<file path="src/rtl/prefix_accumulator_pkg.sv">
// Shared decode-stage definitions: prefix byte encodings, segment IDs,
// accumulator state encoding and descriptor field widths.
package prefix_accumulator_pkg;

    localparam int BYTE_W = 8;
    localparam int SEG_W  = 3;

    localparam logic [BYTE_W-1:0] PFX_REP  = 8'hF2;
    localparam logic [BYTE_W-1:0] PFX_OPSZ = 8'h66;
    localparam logic [BYTE_W-1:0] PFX_ES   = 8'h26;
    localparam logic [BYTE_W-1:0] PFX_CS   = 8'h2E;
    localparam logic [BYTE_W-1:0] PFX_SS   = 8'h36;
    localparam logic [BYTE_W-1:0] PFX_DS   = 8'h3E;
    localparam logic [BYTE_W-1:0] PFX_FS   = 8'h64;
    localparam logic [BYTE_W-1:0] PFX_GS   = 8'h65;

    localparam logic [SEG_W-1:0] SEG_ES = 3'd0;
    localparam logic [SEG_W-1:0] SEG_CS = 3'd1;
    localparam logic [SEG_W-1:0] SEG_SS = 3'd2;
    localparam logic [SEG_W-1:0] SEG_DS = 3'd3;
    localparam logic [SEG_W-1:0] SEG_FS = 3'd4;
    localparam logic [SEG_W-1:0] SEG_GS = 3'd5;

    typedef enum logic {
        S_NOPFX = 1'b0,
        S_PFX   = 1'b1
    } state_t;

    typedef struct packed {
        logic             op_override;
        logic             seg_override;
        logic [SEG_W-1:0] seg_id;
        logic             rep;
    } pfx_flags_t;

endpackage

</file>
<file path="src/rtl/prefix_accumulator_if.sv">
// Byte-in / descriptor-out handshake bundle for decode stage 0.
interface prefix_accumulator_if #(
    parameter int CNT_W = 3
);
    import prefix_accumulator_pkg::*;

    logic              flush;
    logic              in_valid;
    logic [BYTE_W-1:0] in_byte;
    logic              in_ready;
    logic              out_valid;
    logic              out_ready;
    logic [BYTE_W-1:0] out_opcode;
    logic              out_op_override;
    logic              out_seg_override;
    logic [SEG_W-1:0]  out_segID;
    logic              out_repeat;
    logic [CNT_W-1:0]  out_prefix_cnt;
    logic              out_error;

    // Fetch queue and opcode decoder side.
    modport master (
        output flush, in_valid, in_byte, out_ready,
        input  in_ready, out_valid, out_opcode, out_op_override, out_seg_override,
               out_segID, out_repeat, out_prefix_cnt, out_error
    );

    // Accumulator side.
    modport slave (
        input  flush, in_valid, in_byte, out_ready,
        output in_ready, out_valid, out_opcode, out_op_override, out_seg_override,
               out_segID, out_repeat, out_prefix_cnt, out_error
    );

endinterface

</file>
<file path="src/rtl/prefix_accumulator_prefix_checker.sv">
// Combinational classifier: decides whether a byte is a legacy prefix and
// which prefix flags it contributes.
module prefix_checker
    import prefix_accumulator_pkg::*;
(
    input  logic [BYTE_W-1:0] data,
    output logic              is_prefix,
    output logic              is_opcode,
    output logic              op_override,
    output logic              seg_override,
    output logic [SEG_W-1:0]  seg_id,
    output logic              rep
);

    always_comb begin
        is_prefix    = 1'b1;
        op_override  = 1'b0;
        seg_override = 1'b0;
        seg_id       = SEG_ES;
        rep          = 1'b0;
        case (data)
            PFX_REP:  rep         = 1'b1;
            PFX_OPSZ: op_override = 1'b1;
            PFX_ES:   begin seg_override = 1'b1; seg_id = SEG_ES; end
            PFX_CS:   begin seg_override = 1'b1; seg_id = SEG_CS; end
            PFX_SS:   begin seg_override = 1'b1; seg_id = SEG_SS; end
            PFX_DS:   begin seg_override = 1'b1; seg_id = SEG_DS; end
            PFX_FS:   begin seg_override = 1'b1; seg_id = SEG_FS; end
            PFX_GS:   begin seg_override = 1'b1; seg_id = SEG_GS; end
            default:  is_prefix   = 1'b0;
        endcase
    end

    assign is_opcode = !is_prefix;

endmodule

</file>
<file path="src/rtl/prefix_accumulator.sv">
// Decode stage 0: folds prefix bytes into a summary and emits one registered
// descriptor per instruction when the opcode byte (or a prefix overflow) arrives.
module prefix_accumulator
    import prefix_accumulator_pkg::*;
#(
    parameter int MAX_PREFIX = 4,
    parameter int CNT_W      = 3
)(
    input logic                 clk,
    input logic                 reset,
    prefix_accumulator_if.slave bus
);

    state_t           state, state_nxt;
    pfx_flags_t       acc;
    logic [CNT_W-1:0] cnt;

    logic             chk_is_prefix, chk_is_opcode;
    logic             chk_op_override, chk_seg_override, chk_rep;
    logic [SEG_W-1:0] chk_seg_id;

    logic accept, at_limit, take_pfx, emit_op, emit_err, emit;

    prefix_checker u_checker (
        .data         (bus.in_byte),
        .is_prefix    (chk_is_prefix),
        .is_opcode    (chk_is_opcode),
        .op_override  (chk_op_override),
        .seg_override (chk_seg_override),
        .seg_id       (chk_seg_id),
        .rep          (chk_rep)
    );

    // A held descriptor blocks every byte, prefixes included, so the
    // accumulator never runs ahead of a stalled decoder.
    assign bus.in_ready = !reset && !bus.flush && (!bus.out_valid || bus.out_ready);

    assign accept   = bus.in_valid && bus.in_ready;
    assign at_limit = (cnt == CNT_W'(MAX_PREFIX));
    assign take_pfx = accept && chk_is_prefix && !at_limit;
    assign emit_op  = accept && chk_is_opcode;
    assign emit_err = accept && chk_is_prefix && at_limit;
    assign emit     = emit_op || emit_err;

    always_ff @(posedge clk) begin
        if (reset || bus.flush) state <= S_NOPFX;
        else                    state <= state_nxt;
    end

    always_comb begin
        state_nxt = state;
        case (state)
            S_NOPFX: if (take_pfx) state_nxt = S_PFX;
            S_PFX:   if (emit)     state_nxt = S_NOPFX;
            default:               state_nxt = S_NOPFX;
        endcase
    end

    always_ff @(posedge clk) begin
        if (reset || bus.flush) begin
            acc <= '0;
            cnt <= '0;
        end else if (take_pfx) begin
            cnt             <= cnt + CNT_W'(1);
            acc.op_override <= acc.op_override | chk_op_override;
            acc.rep         <= acc.rep | chk_rep;
            // Last segment prefix wins.
            if (chk_seg_override) begin
                acc.seg_override <= 1'b1;
                acc.seg_id       <= chk_seg_id;
            end
        end else if (emit) begin
            acc <= '0;
            cnt <= '0;
        end
    end

    // The overflowing prefix is reported as the opcode; its own flags are
    // not folded in, so the descriptor reflects the prefixes that fit.
    always_ff @(posedge clk) begin
        if (reset || bus.flush) begin
            bus.out_valid        <= 1'b0;
            bus.out_opcode       <= '0;
            bus.out_op_override  <= 1'b0;
            bus.out_seg_override <= 1'b0;
            bus.out_segID        <= '0;
            bus.out_repeat       <= 1'b0;
            bus.out_prefix_cnt   <= '0;
            bus.out_error        <= 1'b0;
        end else if (emit) begin
            bus.out_valid        <= 1'b1;
            bus.out_opcode       <= bus.in_byte;
            bus.out_op_override  <= acc.op_override;
            bus.out_seg_override <= acc.seg_override;
            bus.out_segID        <= acc.seg_id;
            bus.out_repeat       <= acc.rep;
            bus.out_prefix_cnt   <= cnt;
            bus.out_error        <= emit_err;
        end else if (bus.out_ready) begin
            bus.out_valid <= 1'b0;
        end
    end

endmodule

</file>
<file path="src/flat_wrapper.sv">
// flat-port wrapper written by rule: the top's interface ports become plain ports
module prefix_accumulator_flat import prefix_accumulator_pkg::*;
#(
    parameter int MAX_PREFIX = 4,
    parameter int CNT_W      = 3
)
  (clk, reset, bus_flush, bus_in_valid, bus_in_byte, bus_out_ready, bus_in_ready, bus_out_valid, bus_out_opcode, bus_out_op_override, bus_out_seg_override, bus_out_segID, bus_out_repeat, bus_out_prefix_cnt, bus_out_error);
  prefix_accumulator_if #(.CNT_W(CNT_W)) bus_i ();
  input logic clk;
  input logic reset;
  input wire logic [$bits(bus_i.flush)-1:0] bus_flush;
  input wire logic [$bits(bus_i.in_valid)-1:0] bus_in_valid;
  input wire logic [$bits(bus_i.in_byte)-1:0] bus_in_byte;
  input wire logic [$bits(bus_i.out_ready)-1:0] bus_out_ready;
  output wire logic [$bits(bus_i.in_ready)-1:0] bus_in_ready;
  output wire logic [$bits(bus_i.out_valid)-1:0] bus_out_valid;
  output wire logic [$bits(bus_i.out_opcode)-1:0] bus_out_opcode;
  output wire logic [$bits(bus_i.out_op_override)-1:0] bus_out_op_override;
  output wire logic [$bits(bus_i.out_seg_override)-1:0] bus_out_seg_override;
  output wire logic [$bits(bus_i.out_segID)-1:0] bus_out_segID;
  output wire logic [$bits(bus_i.out_repeat)-1:0] bus_out_repeat;
  output wire logic [$bits(bus_i.out_prefix_cnt)-1:0] bus_out_prefix_cnt;
  output wire logic [$bits(bus_i.out_error)-1:0] bus_out_error;
  assign bus_i.flush = bus_flush;
  assign bus_i.in_valid = bus_in_valid;
  assign bus_i.in_byte = bus_in_byte;
  assign bus_i.out_ready = bus_out_ready;
  assign bus_in_ready = bus_i.in_ready;
  assign bus_out_valid = bus_i.out_valid;
  assign bus_out_opcode = bus_i.out_opcode;
  assign bus_out_op_override = bus_i.out_op_override;
  assign bus_out_seg_override = bus_i.out_seg_override;
  assign bus_out_segID = bus_i.out_segID;
  assign bus_out_repeat = bus_i.out_repeat;
  assign bus_out_prefix_cnt = bus_i.out_prefix_cnt;
  assign bus_out_error = bus_i.out_error;
  prefix_accumulator #(.MAX_PREFIX(MAX_PREFIX), .CNT_W(CNT_W)) u_core (.clk(clk), .reset(reset), .bus(bus_i));
endmodule
</file>
<file path="config.mk">
export PLATFORM = asap7
export DESIGN_NAME = prefix_accumulator_flat
export DESIGN_NICKNAME = d
export VERILOG_FILES = /design/src/rtl/prefix_accumulator_pkg.sv /design/src/rtl/prefix_accumulator_if.sv /design/src/rtl/prefix_accumulator_prefix_checker.sv /design/src/rtl/prefix_accumulator.sv /design/src/flat_wrapper.sv
export SDC_FILE = /design/constraint.sdc
export NUM_CORES = 1
export LEC_CHECK = 0
export BUFFER_PORTS_ARGS = -buffer_cell BUFx2_ASAP7_75t_R
export CAP_MARGIN = 10
export CORE_MARGIN = 1
export CORE_UTILIZATION = 49
export CORNER = TC
export CTS_CLUSTER_SIZE = 14
export DETAILED_ROUTE_END_ITERATION = 6
export GPL_TIMING_DRIVEN = 0
export PLACE_DENSITY_LB_ADDON = 0.15
export SLEW_MARGIN = 20
export SYNTH_ARGS = -nofsm -noshare
export SYNTH_HDL_FRONTEND = slang
export SYNTH_SLANG_ARGS = --single-unit
</file>
<file path="constraint.sdc">
# times in ps, capacitances in fF
create_clock -name clk -period 220 [get_ports clk]
set_clock_uncertainty 10 [all_clocks]
set_input_delay 11 -clock clk [delete_from_list [all_inputs] [get_ports clk]]
set_output_delay 11 -clock clk [all_outputs]
set_load 10 [all_outputs]
</file>
After elaboration in Yosys (flattened, before gate mapping)
Index checks and enable logic that the tools add are counted.
W data, S select, Z words.
{"block": "totals", "input_bits": 13, "out_inout_bits": 20, "register_bits": 28, "word_cells": 58}
{"block": "op_classes", "n_reduce_logical": 20, "n_eq_ne": 10, "muxes": 12, "n_bitwise": 2, "n_addsub": 1}
{"cell": "$eq A8 B6 Y1 const B", "n": 4}
{"cell": "$eq A8 B7 Y1 const B", "n": 3}
{"cell": "$pmux W3 S5", "n": 1}
{"cell": "$mux W6", "n": 2}
{"cell": "$eq A8 B8 Y1 const B", "n": 1}
{"cell": "$reduce_or A8 Y1", "n": 1}
{"cell": "$logic_and A1 B1 Y1", "n": 7}
{"cell": "$mux W1", "n": 6}
{"cell": "$mux W3", "n": 2}
{"cell": "$reduce_or A6 Y1", "n": 1}
{"cell": "$logic_not A1 Y1", "n": 5}
{"cell": "$mux W4", "n": 1}
{"cell": "$reduce_bool A2 Y1", "n": 2}
{"cell": "$add A3 B1 Y3 const B", "n": 1}
{"cell": "$eq A3 B3 Y1 const B", "n": 1}
{"cell": "$logic_or A1 B1 Y1", "n": 3}
{"cell": "$ne A2 B1 Y1 const B", "n": 1}
{"cell": "$or A1 B1 Y1", "n": 2}
{"cell": "$reduce_and A2 Y1", "n": 1}

Longest topological paths before layout
Gate-level depths: netlist of run 1.
{"block": "logic_depth", "depth_word": 9, "depth_mapped": 7, "mapped_depth_nobuf": 6}

By module
A second synthesis of run 1 with hierarchy kept.
{"block": "hier_totals", "cells_unflattened": 176, "hier_area_um2": 22.176}
{"mod": "prefix_accumulator", "seq_area_each_um2": 8.165, "cells_each": 155, "area_each_um2": 20.077, "n_inst": 1}
{"mod": "prefix_checker", "seq_area_each_um2": 0.000, "cells_each": 21, "area_each_um2": 2.100, "n_inst": 1}

Least setup slack after synthesis of run 1
Ideal clock, no wire load.
{"block": "synth_path", "path_type": "reg2reg", "from": "register, netlist name u_core.bus.out_valid", "to": "register u_core.acc[1] (netlist name)", "path_buffers": 2, "required_ps": 192.2, "synth_period_minus_slack_ps": 249.8, "path_slack_ps": -29.8, "stages_incl_launch_ff": 7, "setup_time_ps": 17.8, "t_arrival_ps": 222.0, "cell_sequence": "DFFHQNx1 OA21x2 BUFx2 NAND2x1 BUFx2 AO22x1 OA21x2"}
{"block": "synth_between", "elab_chain_len": 9, "elab_cells_between_ends": 13, "cone_classes": "eq/ne (1); mux (1); reduce/logical (11)"}
{"element": "$logic_not A1 Y1 (*)", "line": "prefix_accumulator.sv:36", "rtl": "assign bus.in_ready = !reset && !bus.flush && (!bus.out_valid || bus.out_ready);"}
{"element": "$logic_or A1 B1 Y1 (*)", "line": "prefix_accumulator.sv:36"}
{"element": "$logic_and A1 B1 Y1 (*)", "line": "prefix_accumulator.sv:36"}
{"element": "via bus_in_ready", "line": "flat_wrapper.sv:15", "rtl": "output wire logic [$bits(bus_i.in_ready)-1:0] bus_in_ready;"}
{"element": "$logic_and A1 B1 Y1 (*)", "line": "prefix_accumulator.sv:38", "rtl": "assign accept = bus.in_valid && bus.in_ready;"}
{"element": "$logic_and A1 B1 Y1", "line": "prefix_accumulator.sv:40, prefix_accumulator.sv:42"}
{"element": "$logic_and A1 B1 Y1", "line": "prefix_accumulator.sv:42", "rtl": "assign emit_err = accept && chk_is_prefix && at_limit;"}
{"element": "$logic_or A1 B1 Y1", "line": "prefix_accumulator.sv:43", "rtl": "assign emit = emit_op || emit_err;"}
{"element": "$reduce_bool A2 Y1 (no source line)"}
{"element": "$reduce_and A2 Y1 (no source line)"}
{"element": "end, declared", "line": "prefix_accumulator.sv:15", "rtl": "pfx_flags_t acc;"}
Mark *: on every way through the listed nets, which the timed path passes. The rest lies on a longest branch.
A chain may end at the register's enable or synchronous reset.

Final worst setup path of run 1
{"block": "layout_path", "from": "register u_core.cnt[2]", "to": "register u_core.acc[0] (netlist name)"}
{"block": "layout_between", "elab_chain_len": 4, "elab_cells_between_ends": 7, "cone_classes": "eq/ne (1); mux (1); reduce/logical (5)"}
{"element": "start, declared", "line": "prefix_accumulator.sv:16", "rtl": "logic [CNT_W-1:0] cnt;"}
{"element": "start signal, assigned", "line": "prefix_accumulator.sv:64", "rtl": "cnt <= cnt + CNT_W'(1);"}
{"element": "$eq A3 B3 Y1 (*)", "line": "prefix_accumulator.sv:39", "rtl": "assign at_limit = (cnt == CNT_W'(MAX_PREFIX));"}
{"element": "$logic_not A1 Y1 / $logic_and A1 B1 Y1 (equally long branches)", "line": "prefix_accumulator.sv:40, prefix_accumulator.sv:42"}
{"element": "$logic_and A1 B1 Y1 / $logic_or A1 B1 Y1 (equally long branches)", "line": "prefix_accumulator.sv:40, prefix_accumulator.sv:43"}
{"element": "$mux W6 / $reduce_bool A2 Y1 (equally long branches)"}
Every way passes the cells marked *; elsewhere a longest branch is shown, timed or not.

==> reports/results.tsv, run 1 <==
stage	metric	value	unit
status	status	finished with violations	
status	violated checks	setup timing	
cts	Clock Tree Root	BUFx2	
placement	IO Port Bufs	32	
route	vias after detailed routing	1746	
worst_setup_path	CP startpoint kind	flop	
route	DRT M2 WL	154	microns
worst_setup_path	crit-path cells	INVx2, AND3x4, AO21x2, BUFx6f, NAND2x2, OA211x2	
cts	cts bufs inserted	3	
finish	commonest non-fill, non-tap cells in the layout	56 x BUFx2, 33 x INVx1, 28 x DFFHQNx1	
worst_setup_path	worst path arrival time	255	ps
sta	Tcrit/Tclk final	1.02	
sta	relative slew slack	0.836	
route	routed wire length	442	microns
yosys	Compound-Gate Fraction of Synth Area	0.298	
sta	f_max	4480	MHz
placement	gpl congestion	0.494	
worst_setup_path	critical path class	reg2reg	
hold_path	hold path depth	4	
die	row count	23	
job	maxcap violations	0	
pwr	switching share of power	0.277	
placement	dpl cell area	23.8	sq um
yosys	adder-cell share of the synthesized area	0	
worst_setup_path	Slowest Stage Delay on Critical Path	66	ps
worst_setup_path	FF-to-FF setup slack	-3	ps
sta	Final Hold Vio Count	0	
yosys	post-synth top area share	0.413	
cts	clock sink total	28	
sta	post-route minimum period	223	ps
global_route	total gr overflow	0	
finish	final core utilization	0.674	
placement	DP Cell Count	240	
yosys	largest family of logic cells by synthesized area	compound AO/OA/AOI/OAI gates	
finish	diode count	0	
route	DR DRC count	0	
die	# IOs	33	
sta	Fin Hold WS	1.87	ps
route	M4 layer wire length in the routed design	42	microns
yosys	post-synthesis xor/xnor area fraction	0.00811	
sta	unrepaired setup endpoints after global routing	true	
hold_path	worst-case hold path end point	u_core.bus.out_error$_SDFFE_PP0P_	
finish	Final Cell Area	26.5	sq um
hold_path	Hold Path Class	in2reg	
pwr	Leakage	27.4	nW
route	drt pass-1 iters	3	
yosys	flops & latches, synth	28	
route	Final ANT Viol Nets	0	
sta	Slew Viols, Final	0	
yosys	Mapped Cells	162	
sta	Setup Total Neg Slack	-6.23	ps
hold_path	worst hold start	bus_in_valid	
worst_setup_path	CP max-delay cell	DFFHQNx1	
cts	Worst-path clk slew	46	ps
route	WL M3	228	microns
yosys	Synth area leaders	DFFHQNx1 41%, OA211x2 12%, AO21x1 8.8%, INVx1 7.7%, AND4x1 4.1%	
yosys	largest area contributor in the netlist	DFFHQNx1	
cts	H-tree level count	1	
global_route	GRT Total Usage	0.0816	
yosys	post-synth net total	175	
worst_setup_path	RR Startpoint	u_core.cnt[2]$_SDFFE_PP0P_	
sta	final worst setup slack	-3.45	ps
pwr	worst vdd ir	3.43	mV
worst_setup_path	CP max FO	5	
yosys	Seq/Total Area, Yosys	0.413	
worst_setup_path	Required @ worst endpoint	252	ps
route	drt first-iter violations	27	
finish	commonest non-fill, non-tap cell in the layout	BUFx2	
global_route	largest net degree at the start of global routing	15	
pwr	P_sw	0.0000706	W
die	total core area	39.2	sq um
worst_setup_path	worst reg2reg endpoint	u_core.acc[0]$_SDFFE_PP0P_	
sta	worst slew pin tran	52.5	ps
die	die area	69.8	sq um
worst_setup_path	Worst R2R Path Depth	6	
route	Routed WL per cell	1.64	microns
die	Die H	8.35	microns
pwr	sequential share of power	0.595	
finish	share of layout cells above drive strength 1	0.493	
pwr	P_int	0.000185	W
pwr	Pwr per Cell Area	9650	mW/mm^2
pwr	power share of the combinational group	0.178	
finish	synth-to-layout area growth	33.8	%
cts	CTS tree	built	
route	via density per instance	6.49	
finish	Non-Filler Instances	269	
yosys	Simple-Gate Fraction of Synth Area	0.159	
die	Die W	8.35	microns
worst_setup_path	CP Capture Type	flop	
cts	Clock Tree Buf Depth	2	
global_route	first-pass GRT wire length	731	microns
die	Initial Util	0.504	
sta	Final setup viols	4	
yosys	Syn Area/Cell	0.122	sq um
finish	Final Net Count	238	
yosys	area of the mapped netlist	19.8	sq um
global_route	vias in the first global route	1693	
placement	hpwl dp	316	microns
cts	worst skew pair latency	52	ps
yosys	Ys Warns	1	
pwr	clock power share	0.227	
yosys	Unique masters post-synth	24	
==> logic make-up after synthesis <==
group	count (synthesis)
buffers and inverters	45
xor gates and xnor gates	1
DFF	28
AOI/OAI and AO/OA	54
and+or+nand+nor	34
==> power by group through the flow <==
stage	clock network, W	registers, W	logic (W)
after floorplan	0	0.000159	0.0000253
after global placement	0	0.000159	0.0000361
after detailed placement	0	0.000159	0.0000367
after CTS	0.0000582	0.000152	0.0000441
after global routing	0.0000613	0.000152	0.0000469
final	0.0000581	0.000152	0.0000454
==> layer usage <==
metal  vias to the layer above  global-route usage  part of all wire
M7                           -                   0                 0
M6                           0                   0                 0
M5                           0              0.0292             0.036
M4                          21              0.0236             0.095
M3                         128               0.179              0.52
M2                         919               0.164              0.35
M1                         678                   -                 -
==> critical path, delay by kind of cell, from the launching register on <==
family	cells	cell delay, ps
and+or+nand+nor	2	46
buffers and inverters	2	31
DFF	1	66
AOI/OAI and AO/OA	2	58
==> what timing repair did <==
item / in CTS / in global routing
gates cloned: 1 / 0
gates resized for setup: 7 / 7
endpoints found under the hold margin: 10 / 0
hold buffers: 19 / 0
setup buffers: 5 / 1
pin swaps: 0 / 9
endpoints found under the setup margin: 23 / 24
==> layout make-up <==
class / count / area [sq um]
sequential: 28 / 8.16
multi-input combinational: 89 / 9.52
timing repair buffer: 58 / 4.49
inverter: 36 / 1.66
fill: 201 / 12.8
clock buffer: 3 / 0.219
tap: 46 / 1.34
buffer: 9 / 1.06
==> how the worst max path moves through the flow <==
| stage | slack [ps] | cells after the start | from | end |
|---|---|---|---|---|
| 5_1_grt | -8 | 6 | u_core.cnt[2]$_SDFFE_PP0P_ | u_core.acc[0]$_SDFFE_PP0P_ |
| 3_3_place_gp | -64 | 8 | bus_in_byte[5] | u_core.acc[2]$_SDFFE_PP0P_ |
| 6_report | -3 | 6 | u_core.cnt[2]$_SDFFE_PP0P_ | u_core.acc[0]$_SDFFE_PP0P_ |
| 3_5_place_dp | -64 | 8 | bus_in_byte[5] | u_core.acc[2]$_SDFFE_PP0P_ |
| 2_1_floorplan | -16 | 7 | bus_in_byte[5] | u_core.acc[2]$_SDFFE_PP0P_ |
| 4_1_cts | -3 | 6 | u_core.cnt[2]$_SDFFE_PP0P_ | u_core.bus.out_valid$_SDFFE_PP0P_ |
==> state kept, by name, indices dropped and copies added (netlist names) <==
register / count
u_core.bus.out_opcode: 8
u_core.acc: 6
u_core.bus.out_prefix_cnt: 3
u_core.bus.out_segID: 3
u_core.cnt: 3
u_core.bus.out_error: 1
u_core.bus.out_op_override: 1
u_core.bus.out_repeat: 1
u_core.bus.out_seg_override: 1
u_core.bus.out_valid: 1
==> metrics by stage <==
| step | power [W] | worst slack, ps |
|---|---|---|
| after floorplan | 0.000184 | -15.9 |
| after global placement | 0.000195 | -63.8 |
| after detailed placement | 0.000196 | -64.0 |
| after CTS | 0.000254 | -2.93 |
| after global routing | 0.000260 | -8.32 |
| final | 0.000255 | -3.45 |
==> synth_stat cells, drive strengths merged <==
master	number
INV	36
DFFHQN	28
AO21	20
OA211	20
BUF	9
AND4	8
AND3	7
AND2	6
NAND2	5
NOR2	4
OA21	4
AO32	3
AOI21	2
OA31	2
OR3	2
AND5	1
AO22	1
AOI22	1
OAI21	1
OR5	1
XNOR2	1
No activity file was read; power rests on OpenSTA's default activity.
==> run 2: changes to the inputs <==
--- a/config.mk
+++ b/config.mk
@@ -13,8 +13,8 @@
 export CTS_CLUSTER_SIZE = 14
 export DETAILED_ROUTE_END_ITERATION = 6
 export GPL_TIMING_DRIVEN = 0
+export MAX_ROUTING_LAYER = M5
 export PLACE_DENSITY_LB_ADDON = 0.15
-export SLEW_MARGIN = 20
 export SYNTH_ARGS = -nofsm -noshare
 export SYNTH_HDL_FRONTEND = slang
 export SYNTH_SLANG_ARGS = --single-unit
==> run 2 against run 1 <==
Net effect: the flow still finishes with violations (setup timing); die area unchanged; cell area unchanged; utilization unchanged; worst setup slack got worse by 0.30 ps; count of clock-buffer cells in the layout unchanged; combinational power about the same; final cell count unchanged; register-to-register slack about the same.
==> reports/results.tsv, run 2 (same netlist as run 1, synthesis figures left out) <==
stage	metric	value	unit	change
die	Initial Util	0.504		unchanged
worst_setup_path	CP startpoint kind	flop		
worst_setup_path	Worst R2R Path Depth	6		unchanged
finish	commonest non-fill, non-tap cells in the layout	56 x BUFx2, 33 x INVx1, 28 x DFFHQNx1		
cts	Worst-path clk slew	45	ps	about the same
route	via density per instance	6.31		-2.8%
route	DR DRC count	0		unchanged
route	routed wire length	440	microns	-0.45%
die	row count	23		unchanged
worst_setup_path	CP max FO	5		unchanged
finish	Largest regs	u_core.bus.out_opcode x8, u_core.acc x6		
global_route	largest net degree at the start of global routing	15		unchanged
sta	Final setup viols	4		unchanged
die	die area	69.8	sq um	unchanged
worst_setup_path	RR Startpoint	u_core.cnt[2]$_SDFFE_PP0P_		
cts	Clock Tree Root	BUFx2		
job	maxcap violations	0		unchanged
route	drt pass-1 iters	2		-1
route	Routed WL per cell	1.64	microns	-0.45%
pwr	Leakage	27.4	nW	unchanged
finish	share of layout cells above drive strength 1	0.493		unchanged
route	DRT M2 WL	157	microns	+1.9%
die	Die H	8.35	microns	unchanged
sta	Tcrit/Tclk final	1.02		+0.00138
route	vias after detailed routing	1697		-2.8%
sta	final worst setup slack	-3.75	ps	-0.304 ps
die	Die W	8.35	microns	unchanged
worst_setup_path	FF-to-FF setup slack	-4	ps	about the same
sta	post-route minimum period	224	ps	+0.304 ps
worst_setup_path	Required @ worst endpoint	251	ps	about the same
sta	Final Hold Vio Count	0		unchanged
route	DR top layer	M5		
finish	Layout fillers	201		unchanged
finish	final core utilization	0.674		unchanged
finish	diode count	0		unchanged
sta	Slew Viols, Final	0		unchanged
finish	largest reg by FF count	u_core.bus.out_opcode		
status	status	finished with violations		
worst_setup_path	worst path arrival time	254	ps	about the same
hold_path	Hold Path Class	in2reg		
cts	clock sink total	28		unchanged
status	violated checks	setup timing		
route	WL M3	227	microns	-0.44%
route	M4 layer wire length in the routed design	38	microns	-9.5%
hold_path	worst-case hold path end point	u_core.bus.out_error$_SDFFE_PP0P_		
cts	H-tree level count	1		unchanged
sta	relative slew slack	0.836		about the same
finish	Final Net Count	238		unchanged
cts	cts bufs inserted	3		unchanged
cts	worst skew pair latency	51	ps	about the same
hold_path	hold path depth	4		unchanged
hold_path	worst hold start	bus_in_valid		
worst_setup_path	worst reg2reg endpoint	u_core.acc[0]$_SDFFE_PP0P_		
cts	Clock Tree Buf Depth	2		unchanged
pwr	Pwr per Cell Area	9620	mW/mm^2	-0.29%
global_route	GRT Total Usage	0.107		+0.0250
sta	unrepaired setup endpoints after global routing	true		
placement	gpl congestion	0.551		+11%
pwr	worst vdd ir	3.41	mV	-0.74%
global_route	first-pass GRT wire length	731	microns	unchanged
finish	commonest non-fill, non-tap cell in the layout	BUFx2		
global_route	vias in the first global route	1688		-0.30%
finish	synth-to-layout area growth	33.8	%	unchanged
die	# IOs	33		unchanged
die	total core area	39.2	sq um	unchanged
cts	CTS tree	built		
worst_setup_path	CP Capture Type	flop		
finish	max reg flops	8		unchanged
route	Final ANT Viol Nets	0		unchanged
placement	pre-CTS setup slack	-64.0	ps	-0.0586 ps
sta	worst slew pin tran	52.5	ps	-0.0110 ps
sta	f_max	4470	MHz	-0.14%
placement	IO Port Bufs	32		unchanged
global_route	total gr overflow	0		unchanged
worst_setup_path	critical path class	reg2reg		
route	drt first-iter violations	10		-63%
placement	hpwl dp	316	microns	unchanged
==> run 2: cell counts in the layout (fill, tap and decap cells not counted) <==
Identical to the previous run, type by type.
==> run 2: report_power, final <==
group | internal [W] | leakage [nW] | switching [W]
Combinational | 0.0000189 | 21.1 | 0.0000264
Sequential | 0.000151 | 6.15 | 0.000000554
Clock | 0.0000144 | 0.205 | 0.0000429
==> run 2: layer usage <==
layer	up-vias	GRT usage
M2	899	0.167
M1	678	-
M6	0	-
M7	-	-
M5	0	0.0299
M3	101	0.179
M4	19	0.0194
==> run 2: metrics by stage <==
stage | power [W] | instances | instance area [sq um] | hold WS (ps) | setup TNS (ps)
after detailed placement | 0.000196 | 240 | 23.8 | 31.7 | -1036
after global placement | 0.000195 | 240 | 23.8 | 30.6 | -998
after floorplan | 0.000184 | 162 | 20.1 | 9.20 | -78.8
final | 0.000255 | 269 | 26.5 | 3.13 | -7.09
after global routing | 0.000260 | 269 | 26.5 | 2.35 | -85.3
after CTS | 0.000254 | 268 | 26.0 | 1.84 | -15.8
==> run 2: layout make-up <==
class	instances	area, sq um	area share
buffer	9	1.06	0.0402
clock buffer	3	0.219	0.00826
inverter	36	1.66	0.0628
multi-input combinational	89	9.52	0.360
sequential	28	8.16	0.309
tap	46	1.34	0.0507
timing repair buffer	58	4.49	0.170
==> run 2: worst max-delay path by stage <==
| stage | slack, ps | end | from | depth (start not counted) |
|---|---|---|---|---|
| after global routing | -8 | u_core.acc[0]$_SDFFE_PP0P_ | u_core.cnt[2]$_SDFFE_PP0P_ | 6 |
| after global placement | -64 | u_core.acc[2]$_SDFFE_PP0P_ | bus_in_byte[5] | 8 |
| final | -4 | u_core.acc[0]$_SDFFE_PP0P_ | u_core.cnt[2]$_SDFFE_PP0P_ | 6 |
| after CTS | -3 | u_core.bus.out_valid$_SDFFE_PP0P_ | u_core.cnt[2]$_SDFFE_PP0P_ | 6 |
| after floorplan | -16 | u_core.acc[2]$_SDFFE_PP0P_ | bus_in_byte[5] | 7 |
| after detailed placement | -64 | u_core.acc[2]$_SDFFE_PP0P_ | bus_in_byte[5] | 8 |
==> run 2: critical path: stages (launching register included) <==
cell and delay, ps:
DFFHQNx1 66, INVx2 12, AND3x4 30, AO21x2 30, BUFx6f 19, NAND2x2 16, OA211x2 29
==> run 2: repair_timing <==
item                       in CTS  in global routing
setup buffers                   5                  1
hold endpoints to repair       10                  0
gates cloned                    1                  0
gates resized for setup         7                  7
setup endpoints to repair      23                 24
pin swaps                       0                  9
hold buffers                   19                  0
==> run 3: changes to the inputs <==
==> constraint.sdc (replaced) <==
# times in ps, capacitances in fF
create_clock -name clk -period 240 [get_ports clk]
set_clock_uncertainty 10 [all_clocks]
set_input_delay 12 -clock clk [delete_from_list [all_inputs] [get_ports clk]]
set_output_delay 12 -clock clk [all_outputs]
set_load 10 [all_outputs]
==> run 3 against run 2 <==
Net effect: the flow now finishes without violations; register-to-register slack gained 9 ps; flip-flop and latch count is the same; global-route usage is essentially flat; routed wire length shrank 1.6%; sequential share of layout area grew 0.50 points; count of clock-buffer cells in the layout is the same; first-iteration DRC count grew to 3.7 times the previous value; total power shrank 6.9%; cell area shrank 1.6%; utilization shrank 1.1 points; largest power group unchanged; highest routed layer unchanged.
==> reports/results.tsv, run 3 (same netlist as run 1, synthesis figures left out) <==
stage	metric	value	unit	change
pwr	clock power share	0.245		+0.020
sta	Slew Viols, Final	0		unchanged
worst_setup_path	Slowest Stage Delay on Critical Path	66	ps	about the same
route	vias after detailed routing	1658		-2.3%
finish	Final Cell Area	26.0	sq um	-1.6%
worst_setup_path	FF-to-FF setup slack	5	ps	+9 ps
route	Final ANT Viol Nets	0		unchanged
cts	Clock Tree Root	BUFx2		
finish	Largest regs	u_core.bus.out_opcode x8, u_core.acc x6		
route	DR top layer	M5		
pwr	power share of the combinational group	0.167		-0.011
pwr	sequential share of power	0.588		-0.009
sta	worst slew pin tran	51.5	ps	-1.05 ps
global_route	largest net degree at the start of global routing	17		+2
worst_setup_path	CP max-delay cell	DFFHQNx1		
pwr	worst vdd ir	3.22	mV	-5.6%
worst_setup_path	worst reg2reg endpoint	u_core.bus.out_repeat$_SDFFE_PP0P_		
worst_setup_path	worst path arrival time	266	ps	+11 ps
pwr	switching share of power	0.282		+0.00794
sta	relative slew slack	0.839		+0.00327
job	maxcap violations	0		unchanged
route	drt first-iter violations	37		+27
route	drt pass-1 iters	4		+2
die	die area	69.8	sq um	unchanged
worst_setup_path	CP delay by family, top	flip-flops		
finish	largest reg by FF count	u_core.bus.out_opcode		
global_route	total gr overflow	0		unchanged
worst_setup_path	Buf/Inv on CP	2		unchanged
global_route	vias in the first global route	1680		-0.47%
die	# IOs	33		unchanged
cts	Clock Tree Buf Depth	2		unchanged
die	Die H	8.35	microns	unchanged
route	routed wire length	433	microns	-1.6%
pwr	P_int	0.000170	W	-8.0%
worst_setup_path	cell mode on critical path	AO21x1		
worst_setup_path	Crit. Startpoint	u_core.cnt[2]$_SDFFE_PP0P_		
global_route	GRT Total Usage	0.106		-0.000447
sta	post-route minimum period	235	ps	+11.1 ps
pwr	Overall Power	0.000237	W	-6.9%
finish	max reg flops	8		unchanged
worst_setup_path	critical path class	reg2reg		
sta	Tcrit/Tclk final	0.979		-0.0383
cts	Worst-path clk slew	51	ps	+6 ps
sta	unrepaired setup endpoints after global routing	true		
route	DRT M2 WL	154	microns	-1.9%
hold_path	worst hold start	bus_in_byte[3]		
placement	gpl congestion	0.537		-2.4%
cts	worst skew pair latency	53	ps	+2 ps
sta	Final Hold Vio Count	0		unchanged
route	M4 layer wire length in the routed design	38	microns	unchanged
placement	hpwl dp	311	microns	-1.7%
finish	commonest non-fill, non-tap cell in the layout	BUFx2		
sta	final worst setup slack	5.10	ps	+8.85 ps
worst_setup_path	RR Startpoint	u_core.cnt[2]$_SDFFE_PP0P_		
worst_setup_path	CP max FO	10		+5
worst_setup_path	CP Capture Type	flop		
placement	pre-CTS setup slack	-45.3	ps	+18.8 ps
finish	share of layout cells above drive strength 1	0.482		-0.0110
worst_setup_path	Required @ worst endpoint	271	ps	+20 ps
finish	Final Net Count	240		+0.84%
cts	clock sink total	28		unchanged
die	row count	23		unchanged
placement	dpl cell area	23.5	sq um	-1.3%
finish	synth-to-layout area growth	31.6	%	
hold_path	hold path depth	4		unchanged
finish	diode count	0		unchanged
status	status	finished clean		
route	Routed WL per cell	1.59	microns	-2.7%
placement	IO Port Bufs	32		unchanged
worst_setup_path	CP Depth	6		unchanged
finish	final core utilization	0.664		-0.0108
die	Initial Util	0.504		unchanged
worst_setup_path	Worst R2R Path Depth	6		unchanged
cts	H-tree level count	1		unchanged
sta	f_max	4260	MHz	-4.7%
pwr	Pwr per Cell Area	9100	mW/mm^2	-5.4%
route	via density per instance	6.10		-3.4%
finish	commonest non-fill, non-tap cells in the layout	62 x BUFx2, 34 x INVx1, 28 x DFFHQNx1		
finish	Layout fillers	220		+9.5%
hold_path	Hold Path Class	in2reg		
route	WL M3	225	microns	-0.88%
worst_setup_path	crit-path cells	INVx2, AND3x2, AO21x1, AND2x4, BUFx6f, AO21x1		
sta	Final setup viols	0		-4
pwr	Leakage	26.2	nW	-4.5%
worst_setup_path	CP startpoint kind	flop		
hold_path	worst-case hold path end point	u_core.bus.out_opcode[3]$_SDFFE_PP0P_		
die	Die W	8.35	microns	unchanged
route	DR DRC count	0		unchanged
pwr	P_sw	0.0000669	W	-4.3%
cts	CTS tree	built		
die	total core area	39.2	sq um	unchanged
global_route	first-pass GRT wire length	721	microns	-1.4%
cts	cts bufs inserted	3		unchanged
[run 3: worst register-to-register path, stage delays in order, from the launching register on]
cell      delay, ps
DFFHQNx1         66
INVx2            15
AND3x2           34
AO21x1           24
AND2x4           26
BUFx6f           24
AO21x1           22
[run 3: layout make-up]
class / instances / area, sq um / area share
clock buffers: 3 / 0.219 / 0.00840
plain buffers: 9 / 0.889 / 0.0342
well taps: 46 / 1.34 / 0.0515
multi-input cells: 89 / 9.29 / 0.357
repair buffers: 60 / 4.46 / 0.171
flip-flops and latches: 28 / 8.16 / 0.314
clock inverters: 1 / 0.0729 / 0.00280
inverters: 36 / 1.60 / 0.0616
[run 3: worst max-delay path by stage]
stage | to
finish | u_core.bus.out_repeat$_SDFFE_PP0P_
global route | u_core.bus.out_repeat$_SDFFE_PP0P_
CTS | u_core.bus.out_repeat$_SDFFE_PP0P_
detailed placement | u_core.acc[2]$_SDFFE_PP0P_
global placement | u_core.acc[2]$_SDFFE_PP0P_
floorplan | u_core.acc[2]$_SDFFE_PP0P_
[run 3: power groups by stage]
stage          registers (W)  clock network [W]  logic [W]
2_1_floorplan       0.000146                  0  0.0000220
3_3_place_gp        0.000146                  0  0.0000317
3_5_place_dp        0.000146                  0  0.0000321
4_1_cts             0.000139          0.0000591  0.0000387
5_1_grt             0.000139          0.0000615  0.0000413
6_report            0.000139          0.0000582  0.0000395
[run 3: timing repair]
item,in CTS,in global routing
setup buffers,2,4
pin swaps,0,1
setup endpoints to repair,13,18
hold endpoints to repair,11,0
hold buffers,22,0
gates cloned,0,0
gates resized for setup,4,1
[run 3: metrics by stage]
stage | setup TNS, ps | hold WS [ps] | instances
after global routing | -0.320 | 1.11 | 272
after floorplan | 0 | 10.2 | 162
after CTS | 0 | 0.938 | 268
after global placement | -443 | 31.7 | 240
after detailed placement | -508 | 31.4 | 240
final | 0 | 1.76 | 272
[run 3: metal layers]
| layer | global-route usage | vias to the layer above |
|---|---|---|
| M5 | 0.0248 | 0 |
| M1 | - | 683 |
| M4 | 0.0212 | 17 |
| M7 | - | - |
| M6 | - | 0 |
| M2 | 0.162 | 865 |
| M3 | 0.184 | 93 |
